### config.mk
export PLATFORM = asap7
export DESIGN_NAME = fetch_unit
export DESIGN_NICKNAME = d
export VERILOG_FILES = /design/src/rtl/fetch_unit.sv
export SDC_FILE = /design/constraint.sdc
export NUM_CORES = 1
export LEC_CHECK = 0
export BUFFER_PORTS_ARGS = -buffer_cell BUFx2_ASAP7_75t_R
export CORE_MARGIN = 2
export CORE_UTILIZATION = 60
export CORNER = BC
export DETAILED_ROUTE_END_ITERATION = 8
export PLACE_DENSITY = 0.82
export SLEW_MARGIN = 20
export SYNTH_ARGS = -nofsm -noshare
export SYNTH_HDL_FRONTEND = slang
export SYNTH_SLANG_ARGS = --single-unit
### constraint.sdc
# times in ps, capacitances in fF
create_clock -name clk -period 1070 [get_ports clk]
set_input_delay 214 -clock clk [delete_from_list [all_inputs] [get_ports clk]]
set_output_delay 214 -clock clk [all_outputs]
set_load 1 [all_outputs]
### src/rtl/fetch_unit.sv
// Instruction fetch: drives the PC register, issues in-order imem requests and queues
// returned words toward decode. Optional FETCH_MISALIGN_CHECK_EN halts on misaligned redirects.
module fetch_unit #(
    parameter int DEPTH = 4,
    parameter int XLEN  = 32
) (
    input  logic            clk,
    input  logic            reset,
    input  logic [XLEN-1:0] pc,
    output logic            pc_en,
    output logic [XLEN-1:0] pc_next,
    output logic            imem_req_valid,
    input  logic            imem_req_ready,
    output logic [XLEN-1:0] imem_req_addr,
    input  logic            imem_rsp_valid,
    input  logic [XLEN-1:0] imem_rsp_data,
    input  logic            redirect_valid,
    input  logic [XLEN-1:0] redirect_target,
    output logic            if_valid,
    input  logic            if_ready,
    output logic [XLEN-1:0] if_instr,
    output logic [XLEN-1:0] if_pc
`ifdef FETCH_MISALIGN_CHECK_EN
    ,
    output logic            if_misalign
`endif
);

    localparam int AW = $clog2(DEPTH);
    localparam int CW = AW + 1;

    logic                      started_q;
    logic                      epoch_q, epoch_d;
    logic [DEPTH-1:0][XLEN-1:0] tag_pc_q;
    logic [DEPTH-1:0]          tag_ep_q, tag_live_q;
    logic [AW-1:0]             tag_wr_q, tag_rd_q;
    logic [CW-1:0]             inflight_q, inflight_d;
    logic [DEPTH-1:0][XLEN-1:0] fifo_pc_q, fifo_data_q;
    logic [AW-1:0]             f_wr_q, f_rd_q;
    logic [CW-1:0]             f_cnt_q, f_cnt_d;
    logic [CW-1:0]             occ;
    logic                      halted;
    logic                      redir, req_fire, rsp_keep, pop;
    logic [XLEN-1:0]           target_eff;

`ifdef FETCH_MISALIGN_CHECK_EN
    logic halted_q, halted_d;
    assign halted      = halted_q;
    assign if_misalign = halted_q;
    assign target_eff  = redirect_target;
    always_comb begin
        halted_d = halted_q;
        if (redirect_valid) halted_d = (redirect_target[1:0] != 2'b00);
    end
    always_ff @(posedge clk or posedge reset) begin
        if (reset) halted_q <= 1'b0;
        else       halted_q <= halted_d;
    end
`else
    assign halted     = 1'b0;
    assign target_eff = redirect_target & ~XLEN'(3);
`endif

    // Credits cover both in-flight requests and buffered words, so the FIFO cannot overflow.
    assign occ            = inflight_q + f_cnt_q;
    assign imem_req_valid = started_q & (occ < CW'(DEPTH)) & ~redirect_valid & ~halted;
    assign imem_req_addr  = pc;
    assign req_fire       = imem_req_valid & imem_req_ready;
    assign redir          = redirect_valid & ~reset;
    assign pc_en          = redir | req_fire;
    assign pc_next        = redir ? target_eff : (req_fire ? pc + XLEN'(4) : '0);

    // Live bits kill every older tag on redirect, so an aliased one-bit epoch is harmless.
    assign rsp_keep = imem_rsp_valid & ~redirect_valid & tag_live_q[tag_rd_q]
                    & (tag_ep_q[tag_rd_q] == epoch_q);
    assign if_valid = (f_cnt_q != '0);
    assign if_instr = fifo_data_q[f_rd_q];
    assign if_pc    = fifo_pc_q[f_rd_q];
    assign pop      = if_valid & if_ready & ~redirect_valid;

    always_comb begin
        epoch_d    = epoch_q ^ redirect_valid;
        inflight_d = inflight_q + CW'(req_fire) - CW'(imem_rsp_valid);
        f_cnt_d    = redirect_valid ? '0 : f_cnt_q + CW'(rsp_keep) - CW'(pop);
    end

    always_ff @(posedge clk or posedge reset) begin
        if (reset) begin
            started_q   <= 1'b0;
            epoch_q     <= 1'b0;
            inflight_q  <= '0;
            f_cnt_q     <= '0;
            tag_pc_q    <= '0;
            tag_ep_q    <= '0;
            tag_live_q  <= '0;
            tag_wr_q    <= '0;
            tag_rd_q    <= '0;
            fifo_pc_q   <= '0;
            fifo_data_q <= '0;
            f_wr_q      <= '0;
            f_rd_q      <= '0;
        end else begin
            started_q  <= 1'b1;
            epoch_q    <= epoch_d;
            inflight_q <= inflight_d;
            f_cnt_q    <= f_cnt_d;
            if (redirect_valid) tag_live_q <= '0;
            if (req_fire) begin
                tag_pc_q[tag_wr_q]   <= pc;
                tag_ep_q[tag_wr_q]   <= epoch_q;
                tag_live_q[tag_wr_q] <= 1'b1;
                tag_wr_q             <= tag_wr_q + AW'(1);
            end
            if (imem_rsp_valid) tag_rd_q <= tag_rd_q + AW'(1);
            if (redirect_valid) begin
                f_wr_q <= '0;
                f_rd_q <= '0;
            end else begin
                if (rsp_keep) begin
                    fifo_pc_q[f_wr_q]   <= tag_pc_q[tag_rd_q];
                    fifo_data_q[f_wr_q] <= imem_rsp_data;
                    f_wr_q              <= f_wr_q + AW'(1);
                end
                if (pop) f_rd_q <= f_rd_q + AW'(1);
            end
        end
    end

    // A response with nothing outstanding means the memory broke the protocol.
    always_ff @(posedge clk) begin
        if (!reset && imem_rsp_valid) assert (inflight_q != '0);
    end

endmodule

==> impl_metrics.xml, run 1 <==
<?xml version="1.0" encoding="UTF-8"?>
<metrics>
  <group name="run_status">
    <metric name="outcome" unit="">complete, no violations</metric>
  </group>
  <group name="detailed_routing">
    <metric name="via_per_inst" unit="">7.77</metric>
    <metric name="wl_on_m2" unit="um">2390</metric>
    <metric name="route.detailed.drc" unit="">0</metric>
    <metric name="drt_iter0_markers" unit="">589</metric>
    <metric name="drt_wl_total" unit="um">7110</metric>
    <metric name="route.antenna.remaining_nets" unit="">0</metric>
    <metric name="m3RoutedLength" unit="um">3560</metric>
    <metric name="routed-wl-m4" unit="um">1000</metric>
    <metric name="routed-via-count" unit="">23000</metric>
    <metric name="detailedRoute.firstPassIterationCount" unit="">6</metric>
    <metric name="routed_wire_length_per_instance" unit="um">2.40</metric>
  </group>
  <group name="finish">
    <metric name="layout_common_cells" unit="">409 x TIEHIx1_ASAP7_75t_R, 408 x DFFASRHQNx1_ASAP7_75t_R, 328 x OA21x2_ASAP7_75t_R</metric>
    <metric name="area_delta_synth_final" unit="%">10.0</metric>
    <metric name="multiInputGateArea" unit="um^2">144</metric>
    <metric name="post-route-util" unit="%">67.5</metric>
    <metric name="drive_gt1_share" unit="%">29.5</metric>
    <metric name="fin_nets" unit="">2878</metric>
    <metric name="seq_area" unit="um^2">155</metric>
    <metric name="stdcell_area" unit="um^2">361</metric>
    <metric name="n_antenna_cell" unit="">0</metric>
    <metric name="n_fill_cell" unit="">2709</metric>
    <metric name="layout.cells.most_common" unit="">TIEHIx1_ASAP7_75t_R</metric>
  </group>
  <group name="synth">
    <metric name="synth_cells" unit="">2318</metric>
    <metric name="yosysUniqueCellTypes" unit="">37</metric>
    <metric name="avgSynthCellArea" unit="um^2">0.141</metric>
    <metric name="ys_seq_elements" unit="">408</metric>
    <metric name="ys_seq_area_share" unit="%">47.2</metric>
    <metric name="yosysWarningCount" unit="">1</metric>
    <metric name="syn_area" unit="um^2">328</metric>
  </group>
  <group name="worst_setup_path">
    <metric name="worst-setup-path-type" unit="">input port to primary output</metric>
    <metric name="reg2reg_slack" unit="ps">465</metric>
    <metric name="cp_max_fo" unit="">11</metric>
    <metric name="worstSetupStartpointType" unit="">input port</metric>
    <metric name="rr_endpoint" unit="">fifo_data_q[24]</metric>
    <metric name="worst-r2r-cell-count" unit="">8</metric>
    <metric name="crit_path_start" unit="">pc[2]</metric>
    <metric name="worst_r2r_start" unit="">tag_rd_q[0]</metric>
    <metric name="crit_path_end_kind" unit="">primary output</metric>
    <metric name="worst_ep_arrival_time" unit="ps">447</metric>
    <metric name="cp.required" unit="ps">856</metric>
    <metric name="timing_endpoint_of_the_critical_path" unit="">pc_next[30]</metric>
  </group>
  <group name="timing">
    <metric name="min_period" unit="ps">661</metric>
    <metric name="period_share" unit="%">61.8</metric>
    <metric name="clock-skew-final" unit="ps">8.96</metric>
    <metric name="max-slew-margin-rel" unit="%">11.6</metric>
    <metric name="finalHoldViolCount" unit="">0</metric>
    <metric name="worst_pin_slew" unit="ps">283</metric>
    <metric name="finalSetupViolations" unit="">0</metric>
    <metric name="maxSlewViolCount" unit="">0</metric>
    <metric name="achievable-frequency" unit="GHz">1.51</metric>
    <metric name="fin_setup_tns" unit="ps">0</metric>
    <metric name="rsz_0062_raised_after_global_routing" unit="">false</metric>
  </group>
  <group name="global_routing">
    <metric name="first_global_vias" unit="">20800</metric>
    <metric name="grt_start_max_net_pins" unit="">133</metric>
    <metric name="globalRouteTotalUtil" unit="%">11.0</metric>
    <metric name="grt_first_pass_wirelength" unit="um">11200</metric>
    <metric name="grt_overflow_total" unit="">0</metric>
  </group>
  <group name="worst_hold_path">
    <metric name="timing.hold.worst.class" unit="">flop to flop</metric>
  </group>
  <group name="cts">
    <metric name="clk_pin_slew" unit="ps">13</metric>
    <metric name="cts_setup_buffers" unit="">0</metric>
    <metric name="cts_inserted_buffers" unit="">22</metric>
    <metric name="htreeDepth" unit="">1</metric>
    <metric name="ctsResizeCount" unit="">0</metric>
    <metric name="post_cts_hold_buffer_count" unit="">0</metric>
    <metric name="tritoncts_num_sinks" unit="">408</metric>
    <metric name="clockBufferDepth" unit="">3</metric>
    <metric name="clock_tree.root_cell" unit="">BUFx8_ASAP7_75t_R</metric>
    <metric name="worstSkewPairLatency" unit="ps">73</metric>
    <metric name="cts_tree" unit="">done</metric>
  </group>
  <group name="die">
    <metric name="io-pin-count" unit="">233</metric>
    <metric name="floorplan.core_area" unit="um^2">534</metric>
    <metric name="fp.dieArea" unit="um^2">749</metric>
    <metric name="die_w" unit="um">27.4</metric>
    <metric name="start_util" unit="%">61.4</metric>
    <metric name="placementRows" unit="">85</metric>
    <metric name="die_h" unit="um">27.4</metric>
  </group>
  <group name="placement">
    <metric name="finalWeightedCongestion" unit="">0.569</metric>
    <metric name="dpl.hpwl" unit="um">4400</metric>
    <metric name="numPortBuffers" unit="">230</metric>
    <metric name="placed_area" unit="um^2">352</metric>
  </group>
  <group name="power_and_ir_drop">
    <metric name="total_power" unit="mW">2.46</metric>
    <metric name="peakVddDrop" unit="uV">2600</metric>
    <metric name="pwr_density_cell" unit="nW/um^2">6820</metric>
    <metric name="p_leak" unit="nW">194</metric>
    <metric name="internal_power" unit="mW">1.59</metric>
    <metric name="share_seq_of_total_power" unit="%">37.8</metric>
    <metric name="swShare" unit="%">35.4</metric>
    <metric name="power_switching" unit="mW">0.871</metric>
    <metric name="power.share.combinational" unit="%">45.4</metric>
    <metric name="pwr-share-clk" unit="%">16.8</metric>
  </group>
  <group name="flow_run">
    <metric name="max_cap_violations" unit="">0</metric>
  </group>
</metrics>
worst min path at each step:
stage / startpoint / end / slack [ps] / depth (start not counted)
3_5_place_dp: tag_live_q[1] / tag_live_q[1] / 39 / 1
4_1_cts: tag_live_q[1] / tag_live_q[1] / 39 / 1
5_1_grt: tag_live_q[1] / tag_live_q[1] / 40 / 1
6_report: tag_live_q[1] / tag_live_q[1] / 39 / 1
2_1_floorplan: tag_live_q[0] / tag_live_q[0] / 37 / 1
3_3_place_gp: tag_live_q[0] / tag_live_q[0] / 38 / 1
sequential cells by signal, indices dropped and copies added, names as in the netlist:
signal	count
tag_ep_q	4
tag_pc_q	128
started_q	1
tag_live_q	4
fifo_pc_q	128
f_rd_q	2
f_cnt_q	3
f_wr_q	2
inflight_q	3
tag_wr_q	2
fifo_data_q	128
tag_rd_q	2
epoch_q	1
synthesized netlist by cell type:
library cell	instances	share of area, %
AND4x2_ASAP7_75t_R	1	0.036
AND5x2_ASAP7_75t_R	2	0.18
OR2x2_ASAP7_75t_R	4	0.11
AND3x2_ASAP7_75t_R	1	0.031
NAND2x2_ASAP7_75t_R	1	0.044
XOR2x1_ASAP7_75t_R	8	0.43
BUFx12f_ASAP7_75t_R	3	0.24
XNOR2x2_ASAP7_75t_R	22	1.1
AOI21x1_ASAP7_75t_R	129	4.6
XOR2x2_ASAP7_75t_R	13	0.64
OR3x1_ASAP7_75t_R	39	1.0
AND5x1_ASAP7_75t_R	2	0.071
NOR2x1_ASAP7_75t_R	67	1.8
FAx1_ASAP7_75t_R	2	0.12
BUFx3_ASAP7_75t_R	30	0.80
AND3x1_ASAP7_75t_R	111	3.0
AO32x2_ASAP7_75t_R	2	0.080
AOI211x1_ASAP7_75t_R	2	0.11
AO21x1_ASAP7_75t_R	229	6.1
NAND3x1_ASAP7_75t_R	1	0.049
INVx3_ASAP7_75t_R	1	0.022
NAND2x1_ASAP7_75t_R	248	6.6
BUFx2_ASAP7_75t_R	188	4.2
BUFx6f_ASAP7_75t_R	11	0.49
TIEHIx1_ASAP7_75t_R	1	0.013
AND2x2_ASAP7_75t_R	45	1.2
INVx1_ASAP7_75t_R	239	3.2
AND4x1_ASAP7_75t_R	12	0.37
DFFASRHQNx1_ASAP7_75t_R	408	47
OA211x2_ASAP7_75t_R	98	3.5
NOR3x1_ASAP7_75t_R	1	0.049
OR5x1_ASAP7_75t_R	1	0.036
OA21x2_ASAP7_75t_R	328	10
OA22x2_ASAP7_75t_R	1	0.044
AO32x1_ASAP7_75t_R	29	1.0
OR4x1_ASAP7_75t_R	1	0.031
OAI21x1_ASAP7_75t_R	37	1.3
worst max-delay path, stage by stage:
cell and delay, ps:
BUFx2_ASAP7_75t_R 20, AND4x1_ASAP7_75t_R 34, AND3x2_ASAP7_75t_R 30, AND4x1_ASAP7_75t_R 57
AND5x1_ASAP7_75t_R 38, XOR2x1_ASAP7_75t_R 18, AO32x1_ASAP7_75t_R 18, BUFx2_ASAP7_75t_R 15
logic make-up (layout without fill, tap and decap cells):
kind of cell	after synthesis	count (layout)	synth area share, %
buffers and inverters	472	535	8.92
AO/OA/AOI/OAI	855	855	27.0
XOR/XNOR	43	43	2.14
flip-flops	408	408	47.2
AND/OR/NAND/NOR	537	537	14.6
adder cells (fa/ha/maj)	2	2	0.125
other	1	409	0.0133
layer usage:
metal  part of all wire (%)  GRT usage (%)
M2                       34           26.7
M3                       50           22.7
M4                       14           2.69
M5                      2.3           1.74
M6                        0              0
M7                        0              0
cell type report:
cell class | count | share of cell area (%)
well taps | 170 | 1.37
tie cells | 409 | 4.96
flip-flops and latches | 408 | 42.9
clock inverters | 7 | 0.162
inverters | 240 | 2.93
repair buffers | 256 | 5.50
multi-input cells | 1437 | 40.0
clock buffers | 32 | 2.22
stage by stage:
step | setup slack (ps) | std cells | hold slack (ps)
2_1_floorplan | 105 | 2726 | 36.6
5_1_grt | 403 | 2959 | 39.7
4_1_cts | 409 | 2958 | 38.9
3_5_place_dp | 383 | 2919 | 38.8
6_report | 409 | 2959 | 38.7
3_3_place_gp | 390 | 2918 | 37.7
power by group through the flow:
| stage | Combinational [mW] | Sequential, mW | Clock, mW |
|---|---|---|---|
| global placement | 1.09 | 0.939 | 0 |
| finish | 1.12 | 0.931 | 0.413 |
| detailed placement | 1.11 | 0.944 | 0 |
| CTS | 1.11 | 0.931 | 0.415 |
| global route | 1.17 | 0.940 | 0.429 |
| floorplan | 0.933 | 0.936 | 0 |
No activity file was read; power rests on OpenSTA's default activity.
==> inputs of run 2 (changes only) <==
Clock period 1070 ps to 690 ps, I/O delays scaled along.
==> run 2 against run 1 <==
The run now ends with max-slew violations unresolved. Global-route usage hardly changed. Clock-buffer cell count increased by 3. Core utilization up 0.27 points. First-iteration DRC count increased by 3.1%. Hold slack lost 0.21 ps. Final cell count is 0.10% higher. Critical endpoint unchanged. Largest cell class unchanged. Highest routed layer unchanged.
==> impl_metrics.xml, run 2 (synthesized netlist as in run 1, its figures left out) <==
<?xml version="1.0" encoding="UTF-8"?>
<metrics>
  <group name="worst_setup_path">
    <metric name="worst-r2r-cell-count" unit="">8</metric>
    <metric name="cp.required" unit="ps">552</metric>
    <metric name="crit_path_end_kind" unit="">primary output</metric>
    <metric name="worstSetupStartpointType" unit="">input port</metric>
    <metric name="worst-setup-path-type" unit="">input port to primary output</metric>
    <metric name="worst_r2r_start" unit="">tag_rd_q[0]</metric>
    <metric name="rr_endpoint" unit="">fifo_pc_q[114]</metric>
    <metric name="reg2reg_slack" unit="ps">261</metric>
    <metric name="worst_ep_arrival_time" unit="ps">370</metric>
    <metric name="cp_max_fo" unit="">11</metric>
  </group>
  <group name="die">
    <metric name="io-pin-count" unit="">233</metric>
    <metric name="die_h" unit="um">27.4</metric>
    <metric name="start_util" unit="%">61.4</metric>
    <metric name="floorplan.core_area" unit="um^2">534</metric>
    <metric name="fp.dieArea" unit="um^2">749</metric>
    <metric name="die_w" unit="um">27.4</metric>
    <metric name="placementRows" unit="">85</metric>
  </group>
  <group name="detailed_routing">
    <metric name="route.antenna.remaining_nets" unit="">0</metric>
    <metric name="route.detailed.drc" unit="">0</metric>
    <metric name="detailedRoute.firstPassIterationCount" unit="">4</metric>
    <metric name="routed-via-count" unit="">22900</metric>
    <metric name="via_per_inst" unit="">7.74</metric>
    <metric name="drt_iter0_markers" unit="">607</metric>
    <metric name="routed_wire_length_per_instance" unit="um">2.41</metric>
    <metric name="drt_wl_total" unit="um">7150</metric>
  </group>
  <group name="placement">
    <metric name="finalWeightedCongestion" unit="">0.556</metric>
    <metric name="placement.setup.worst_slack" unit="ps">169</metric>
    <metric name="numPortBuffers" unit="">230</metric>
    <metric name="placed_area" unit="um^2">352</metric>
    <metric name="dpl.hpwl" unit="um">4440</metric>
  </group>
  <group name="finish">
    <metric name="n_antenna_cell" unit="">0</metric>
    <metric name="stdcell_area" unit="um^2">362</metric>
    <metric name="area_delta_synth_final" unit="%">10.5</metric>
    <metric name="layout_common_cells" unit="">409 x TIEHIx1_ASAP7_75t_R, 408 x DFFASRHQNx1_ASAP7_75t_R, 328 x OA21x2_ASAP7_75t_R</metric>
    <metric name="post-route-util" unit="%">67.8</metric>
    <metric name="layout.cells.most_common" unit="">TIEHIx1_ASAP7_75t_R</metric>
    <metric name="fin_nets" unit="">2881</metric>
    <metric name="drive_gt1_share" unit="%">29.6</metric>
    <metric name="top_regs" unit="">fifo_data_q (128), fifo_pc_q (128), tag_pc_q (128)</metric>
  </group>
  <group name="timing">
    <metric name="achievable-frequency" unit="GHz">1.97</metric>
    <metric name="rsz_0062_raised_after_global_routing" unit="">false</metric>
    <metric name="layout_setup_ws" unit="ps">182</metric>
    <metric name="worst_pin_slew" unit="ps">364</metric>
    <metric name="finalHoldViolCount" unit="">0</metric>
    <metric name="maxSlewViolCount" unit="">82</metric>
    <metric name="finalSetupViolations" unit="">0</metric>
    <metric name="min_period" unit="ps">508</metric>
    <metric name="max-slew-margin-rel" unit="%">-13.6</metric>
    <metric name="period_share" unit="%">73.7</metric>
    <metric name="clock-skew-final" unit="ps">7.74</metric>
    <metric name="fin_setup_tns" unit="ps">0</metric>
  </group>
  <group name="cts">
    <metric name="cts_inserted_buffers" unit="">22</metric>
    <metric name="htreeDepth" unit="">1</metric>
    <metric name="post_cts_hold_buffer_count" unit="">0</metric>
    <metric name="clock_tree.root_cell" unit="">BUFx8_ASAP7_75t_R</metric>
    <metric name="clk_pin_slew" unit="ps">15</metric>
    <metric name="ctsResizeCount" unit="">0</metric>
    <metric name="clockBufferDepth" unit="">3</metric>
    <metric name="cts_setup_buffers" unit="">0</metric>
    <metric name="cts_tree" unit="">done</metric>
    <metric name="tritoncts_num_sinks" unit="">408</metric>
    <metric name="worstSkewPairLatency" unit="ps">72</metric>
  </group>
  <group name="flow_run">
    <metric name="max_cap_violations" unit="">0</metric>
  </group>
  <group name="worst_hold_path">
    <metric name="whs_path_depth" unit="">1</metric>
    <metric name="min_to" unit="">tag_live_q[1]</metric>
    <metric name="timing.hold.worst.class" unit="">flop to flop</metric>
    <metric name="hp-start" unit="">tag_live_q[1]</metric>
  </group>
  <group name="power_and_ir_drop">
    <metric name="p_leak" unit="nW">196</metric>
    <metric name="pwr_density_cell" unit="nW/um^2">10600</metric>
    <metric name="total_power" unit="mW">3.85</metric>
    <metric name="peakVddDrop" unit="uV">3480</metric>
  </group>
  <group name="global_routing">
    <metric name="grt_overflow_total" unit="">0</metric>
    <metric name="grt_start_max_net_pins" unit="">133</metric>
    <metric name="grt_first_pass_wirelength" unit="um">11100</metric>
    <metric name="first_global_vias" unit="">20700</metric>
    <metric name="globalRouteTotalUtil" unit="%">11.1</metric>
  </group>
  <group name="run_status">
    <metric name="failed_checks" unit="">max-slew violations</metric>
    <metric name="outcome" unit="">finished, violations left</metric>
  </group>
</metrics>
-- run 2: worst max-delay path by stage --
| stage | from | end | depth (start not counted) |
|---|---|---|---|
| after CTS | pc[2] | pc_next[30] | 8 |
| after global routing | pc[2] | pc_next[30] | 8 |
| after detailed placement | redirect_valid | fifo_pc_q[114] | 7 |
| after floorplan | reset | pc_next[26] | 3 |
| final | pc[2] | pc_next[30] | 8 |
| after global placement | redirect_valid | fifo_pc_q[116] | 7 |
-- run 2: worst max-delay path: stages --
cell and delay [ps]:
BUFx2_ASAP7_75t_R 21, AND4x1_ASAP7_75t_R 33, AND3x2_ASAP7_75t_R 30, AND4x1_ASAP7_75t_R 57, AND5x1_ASAP7_75t_R 38, XOR2x1_ASAP7_75t_R 17, AO32x1_ASAP7_75t_R 18, BUFx2_ASAP7_75t_R 15
-- run 2: metrics by stage --
stage          std cells  hold WS [ps]
2_1_floorplan       2726          36.6
3_3_place_gp        2920          37.7
3_5_place_dp        2921          38.4
4_1_cts             2960          38.6
5_1_grt             2962          40.0
6_report            2962          38.5
-- run 2: report_power, final --
| part | switching (mW) | total, mW | internal, mW |
|---|---|---|---|
| registers | 0.215 | 1.45 | 1.23 |
| logic | 0.823 | 1.74 | 0.912 |
| clock network | 0.311 | 0.672 | 0.361 |
| total | 1.35 | 3.85 | 2.50 |
-- run 2: layout make-up --
type | count | area [um^2]
Clock buffer | 35 | 8.86
Clock inverter | 4 | 0.554
Fill cell | 2621 | 172
Inverter | 240 | 10.6
Multi-Input combinational cell | 1437 | 144
Sequential cell | 408 | 155
Tap cell | 170 | 4.96
Tie cell | 409 | 17.9
Timing Repair Buffer | 259 | 20.4
-- run 2: routing by layer --
layer  vias up  wire, um  GRT usage [%]  part of all wire (%)
M2       12700      2390           26.8                    33
M4         187      1050           2.72                    15
M7           -         0              0                     0
M6           0         0              0                     0
M1        8203         -              -                     -
M3        1845      3540           22.6                    49
M5           0       178           1.86                   2.5
==> inputs of run 3 (changes only) <==
Settings changed: ABC_AREA set to 1.
Clock period 690 ps to 515 ps, I/O delays scaled along.
==> run 3 against run 2 <==
Core utilization shrank 0.64 points. Clock-buffer cell count shrank 4. Largest power group unchanged. The run now ends clean. Clock skew shrank 0.45 ps. Synthesized cell count shrank 0.82%. Register-to-register slack lost 130 ps.
==> impl_metrics.xml, run 3 <==
<?xml version="1.0" encoding="UTF-8"?>
<metrics>
  <group name="worst_setup_path">
    <metric name="crit_path_end_kind" unit="">primary output</metric>
    <metric name="worst_ep_arrival_time" unit="ps">362</metric>
    <metric name="reg2reg_slack" unit="ps">131</metric>
    <metric name="worst-setup-path-type" unit="">flop to primary output</metric>
    <metric name="cp.required" unit="ps">412</metric>
    <metric name="cp_max_fo" unit="">46</metric>
    <metric name="worstSetupStartpointType" unit="">flop</metric>
  </group>
  <group name="timing">
    <metric name="maxSlewViolCount" unit="">0</metric>
    <metric name="finalSetupViolations" unit="">0</metric>
    <metric name="period_share" unit="%">90.3</metric>
    <metric name="worst_pin_slew" unit="ps">207</metric>
    <metric name="fin_worst_hold_slack" unit="ps">38.6</metric>
    <metric name="fin_setup_tns" unit="ps">0</metric>
    <metric name="max-slew-margin-rel" unit="%">35.4</metric>
    <metric name="finalHoldViolCount" unit="">0</metric>
    <metric name="min_period" unit="ps">465</metric>
    <metric name="layout_setup_ws" unit="ps">49.8</metric>
    <metric name="achievable-frequency" unit="GHz">2.15</metric>
    <metric name="clock-skew-final" unit="ps">7.28</metric>
    <metric name="rsz_0062_raised_after_global_routing" unit="">false</metric>
  </group>
  <group name="cts">
    <metric name="clock_tree.root_cell" unit="">BUFx8_ASAP7_75t_R</metric>
    <metric name="ctsResizeCount" unit="">0</metric>
    <metric name="worstSkewPairLatency" unit="ps">70</metric>
    <metric name="htreeDepth" unit="">1</metric>
    <metric name="cts_setup_buffers" unit="">0</metric>
    <metric name="clockBufferDepth" unit="">3</metric>
    <metric name="tritoncts_num_sinks" unit="">408</metric>
    <metric name="cts_tree" unit="">done</metric>
    <metric name="post_cts_hold_buffer_count" unit="">0</metric>
    <metric name="cts_inserted_buffers" unit="">21</metric>
    <metric name="clk_pin_slew" unit="ps">15</metric>
  </group>
  <group name="die">
    <metric name="start_util" unit="%">60.7</metric>
    <metric name="fp.dieArea" unit="um^2">753</metric>
    <metric name="io-pin-count" unit="">233</metric>
    <metric name="placementRows" unit="">86</metric>
    <metric name="floorplan.core_area" unit="um^2">543</metric>
    <metric name="die_h" unit="um">27.4</metric>
    <metric name="die_w" unit="um">27.4</metric>
  </group>
  <group name="detailed_routing">
    <metric name="routed_wire_length_per_instance" unit="um">2.33</metric>
    <metric name="route.antenna.remaining_nets" unit="">0</metric>
    <metric name="drt_wl_total" unit="um">6880</metric>
    <metric name="detailedRoute.firstPassIterationCount" unit="">4</metric>
    <metric name="via_per_inst" unit="">7.51</metric>
    <metric name="route.detailed.drc" unit="">0</metric>
    <metric name="routed-via-count" unit="">22200</metric>
    <metric name="drt_iter0_markers" unit="">578</metric>
  </group>
  <group name="worst_hold_path">
    <metric name="timing.hold.worst.class" unit="">flop to flop</metric>
  </group>
  <group name="global_routing">
    <metric name="grt_overflow_total" unit="">0</metric>
    <metric name="grt_start_max_net_pins" unit="">145</metric>
    <metric name="first_global_vias" unit="">20500</metric>
    <metric name="grt_first_pass_wirelength" unit="um">10900</metric>
    <metric name="globalRouteTotalUtil" unit="%">10.7</metric>
  </group>
  <group name="synth">
    <metric name="synth_commonest_cells" unit="">553 x AO21x1_ASAP7_75t_R, 408 x DFFASRHQNx1_ASAP7_75t_R, 308 x NAND2x1_ASAP7_75t_R, 227 x NOR2x1_ASAP7_75t_R, 200 x OA21x2_ASAP7_75t_R</metric>
    <metric name="synth_cells" unit="">2299</metric>
    <metric name="avgSynthCellArea" unit="um^2">0.143</metric>
    <metric name="cell_type_with_the_largest_total_area_after_synthesis" unit="">DFFASRHQNx1_ASAP7_75t_R</metric>
    <metric name="ys_seq_area_share" unit="%">46.9</metric>
    <metric name="syn_area" unit="um^2">330</metric>
    <metric name="yosys.area.top_type_share" unit="%">46.9</metric>
    <metric name="ys_top_cells_by_area" unit="">DFFASRHQNx1_ASAP7_75t_R 47%, AO21x1_ASAP7_75t_R 15%, NAND2x1_ASAP7_75t_R 8.2%</metric>
    <metric name="yosys.cell_count.top_type" unit="">AO21x1_ASAP7_75t_R</metric>
    <metric name="ys.flop_type" unit="">DFFASRHQNx1_ASAP7_75t_R</metric>
    <metric name="yosysUniqueCellTypes" unit="">31</metric>
    <metric name="ys_seq_elements" unit="">408</metric>
    <metric name="async_flop_share" unit="%">100</metric>
    <metric name="yosysWarningCount" unit="">1</metric>
  </group>
  <group name="placement">
    <metric name="numPortBuffers" unit="">230</metric>
    <metric name="placement.setup.worst_slack" unit="ps">69.4</metric>
    <metric name="dpl.hpwl" unit="um">4370</metric>
    <metric name="finalWeightedCongestion" unit="">0.547</metric>
  </group>
  <group name="finish">
    <metric name="fin_nets" unit="">2872</metric>
    <metric name="drive_gt1_share" unit="%">20.3</metric>
    <metric name="area_delta_synth_final" unit="%">10.6</metric>
    <metric name="top_regs" unit="">fifo_data_q (128), fifo_pc_q (128), tag_pc_q (128)</metric>
    <metric name="layout.cells.most_common" unit="">AO21x1_ASAP7_75t_R</metric>
    <metric name="n_fill_cell" unit="">2686</metric>
    <metric name="n_antenna_cell" unit="">0</metric>
    <metric name="layout_common_cells" unit="">553 x AO21x1_ASAP7_75t_R, 409 x TIEHIx1_ASAP7_75t_R, 408 x DFFASRHQNx1_ASAP7_75t_R</metric>
  </group>
  <group name="power_and_ir_drop">
    <metric name="pwr_density_cell" unit="nW/um^2">13700</metric>
    <metric name="peakVddDrop" unit="uV">5190</metric>
    <metric name="p_leak" unit="nW">188</metric>
  </group>
  <group name="run_status">
    <metric name="outcome" unit="">complete, no violations</metric>
  </group>
  <group name="flow_run">
    <metric name="max_cap_violations" unit="">0</metric>
  </group>
</metrics>
run 3: changes by cell type after synthesis, moves of 92 or more:
cell | before | now
AND3x1_ASAP7_75t_R | 111 | 19
OA211x2_ASAP7_75t_R | 98 | 0
INVx1_ASAP7_75t_R | 239 | 95
AOI21x1_ASAP7_75t_R | 129 | 9
NOR2x1_ASAP7_75t_R | 67 | 227
AO21x1_ASAP7_75t_R | 229 | 553
OA21x2_ASAP7_75t_R | 328 | 200
run 3: worst paths after layout:
| check | end | start | depth (start not counted) |
|---|---|---|---|
| max | pc_next[30] | inflight_q[1] | 10 |
| min | tag_live_q[2] | tag_live_q[2] | 1 |
| max reg2reg | tag_ep_q[0] | inflight_q[1] | 10 |
| min reg2reg | tag_live_q[2] | tag_live_q[2] | 1 |
| max in group asynchronous | fifo_data_q[43] | reset | 4 |
| min in group asynchronous | tag_pc_q[15] | reset | 2 |
run 3: final cells by class:
class / instances / area [um^2] / area share, %
timing repair buffer: 265 / 22.1 / 6.06
clock buffer: 31 / 7.98 / 2.19
sequential: 408 / 155 / 42.4
inverter: 98 / 4.52 / 1.24
tie: 409 / 17.9 / 4.91
clock inverter: 6 / 0.510 / 0.140
multi-input combinational: 1565 / 152 / 41.7
tap: 172 / 5.02 / 1.38
run 3: kinds of logic (layout without fill, tap and decap cells):
kind of cell,after synthesis,after routing,synth area share [%]
XOR/XNOR,23,23,1.12
AND/OR/NAND/NOR,665,665,19.5
flip-flops,408,408,46.9
adder cells (fa/ha/maj),2,2,0.124
AO/OA/AOI/OAI,875,875,25.3
other,1,409,0.0133
buffers and inverters,325,400,7.02
run 3: per-layer routing:
| layer | vias up | track usage [%] | routed length [um] |
|---|---|---|---|
| M3 | 1547 | 22.1 | 3430 |
| M5 | 2 | 1.41 | 134 |
| M4 | 143 | 3.02 | 919 |
| M2 | 12400 | 25.9 | 2400 |
| M1 | 8113 | - | - |
| M7 | - | 0 | 0 |
| M6 | 2 | 0 | 0 |
run 3: power breakdown:
part           internal, mW  switching [mW]  leakage [nW]  total (mW)
registers              1.64           0.232          51.2        1.87
logic                  1.07            1.21           129        2.28
clock network         0.439           0.406          8.20       0.845
total                  3.15            1.85           188        5.00
run 3: stage by stage:
stage	area (um^2)	instances	util, %	power [mW]
final	365	2954	67.1	5.00
after global routing	365	2954	67.1	5.17
after CTS	363	2950	66.9	5.01
after detailed placement	355	2913	65.3	4.18
after global placement	354	2911	65.2	4.13
after floorplan	347	2707	-	3.82
run 3: critical path, cell delays in order, from the launching register on:
cell and delay, ps:
DFFASRHQNx1_ASAP7_75t_R 59, NAND2x1_ASAP7_75t_R 20, AOI21x1_ASAP7_75t_R 14, OAI21x1_ASAP7_75t_R 12
AOI21x1_ASAP7_75t_R 7, BUFx3_ASAP7_75t_R 25, NAND2x2_ASAP7_75t_R 39, INVx4_ASAP7_75t_R 48
NAND2x1_ASAP7_75t_R 26, OAI22x1_ASAP7_75t_R 12, BUFx2_ASAP7_75t_R 16
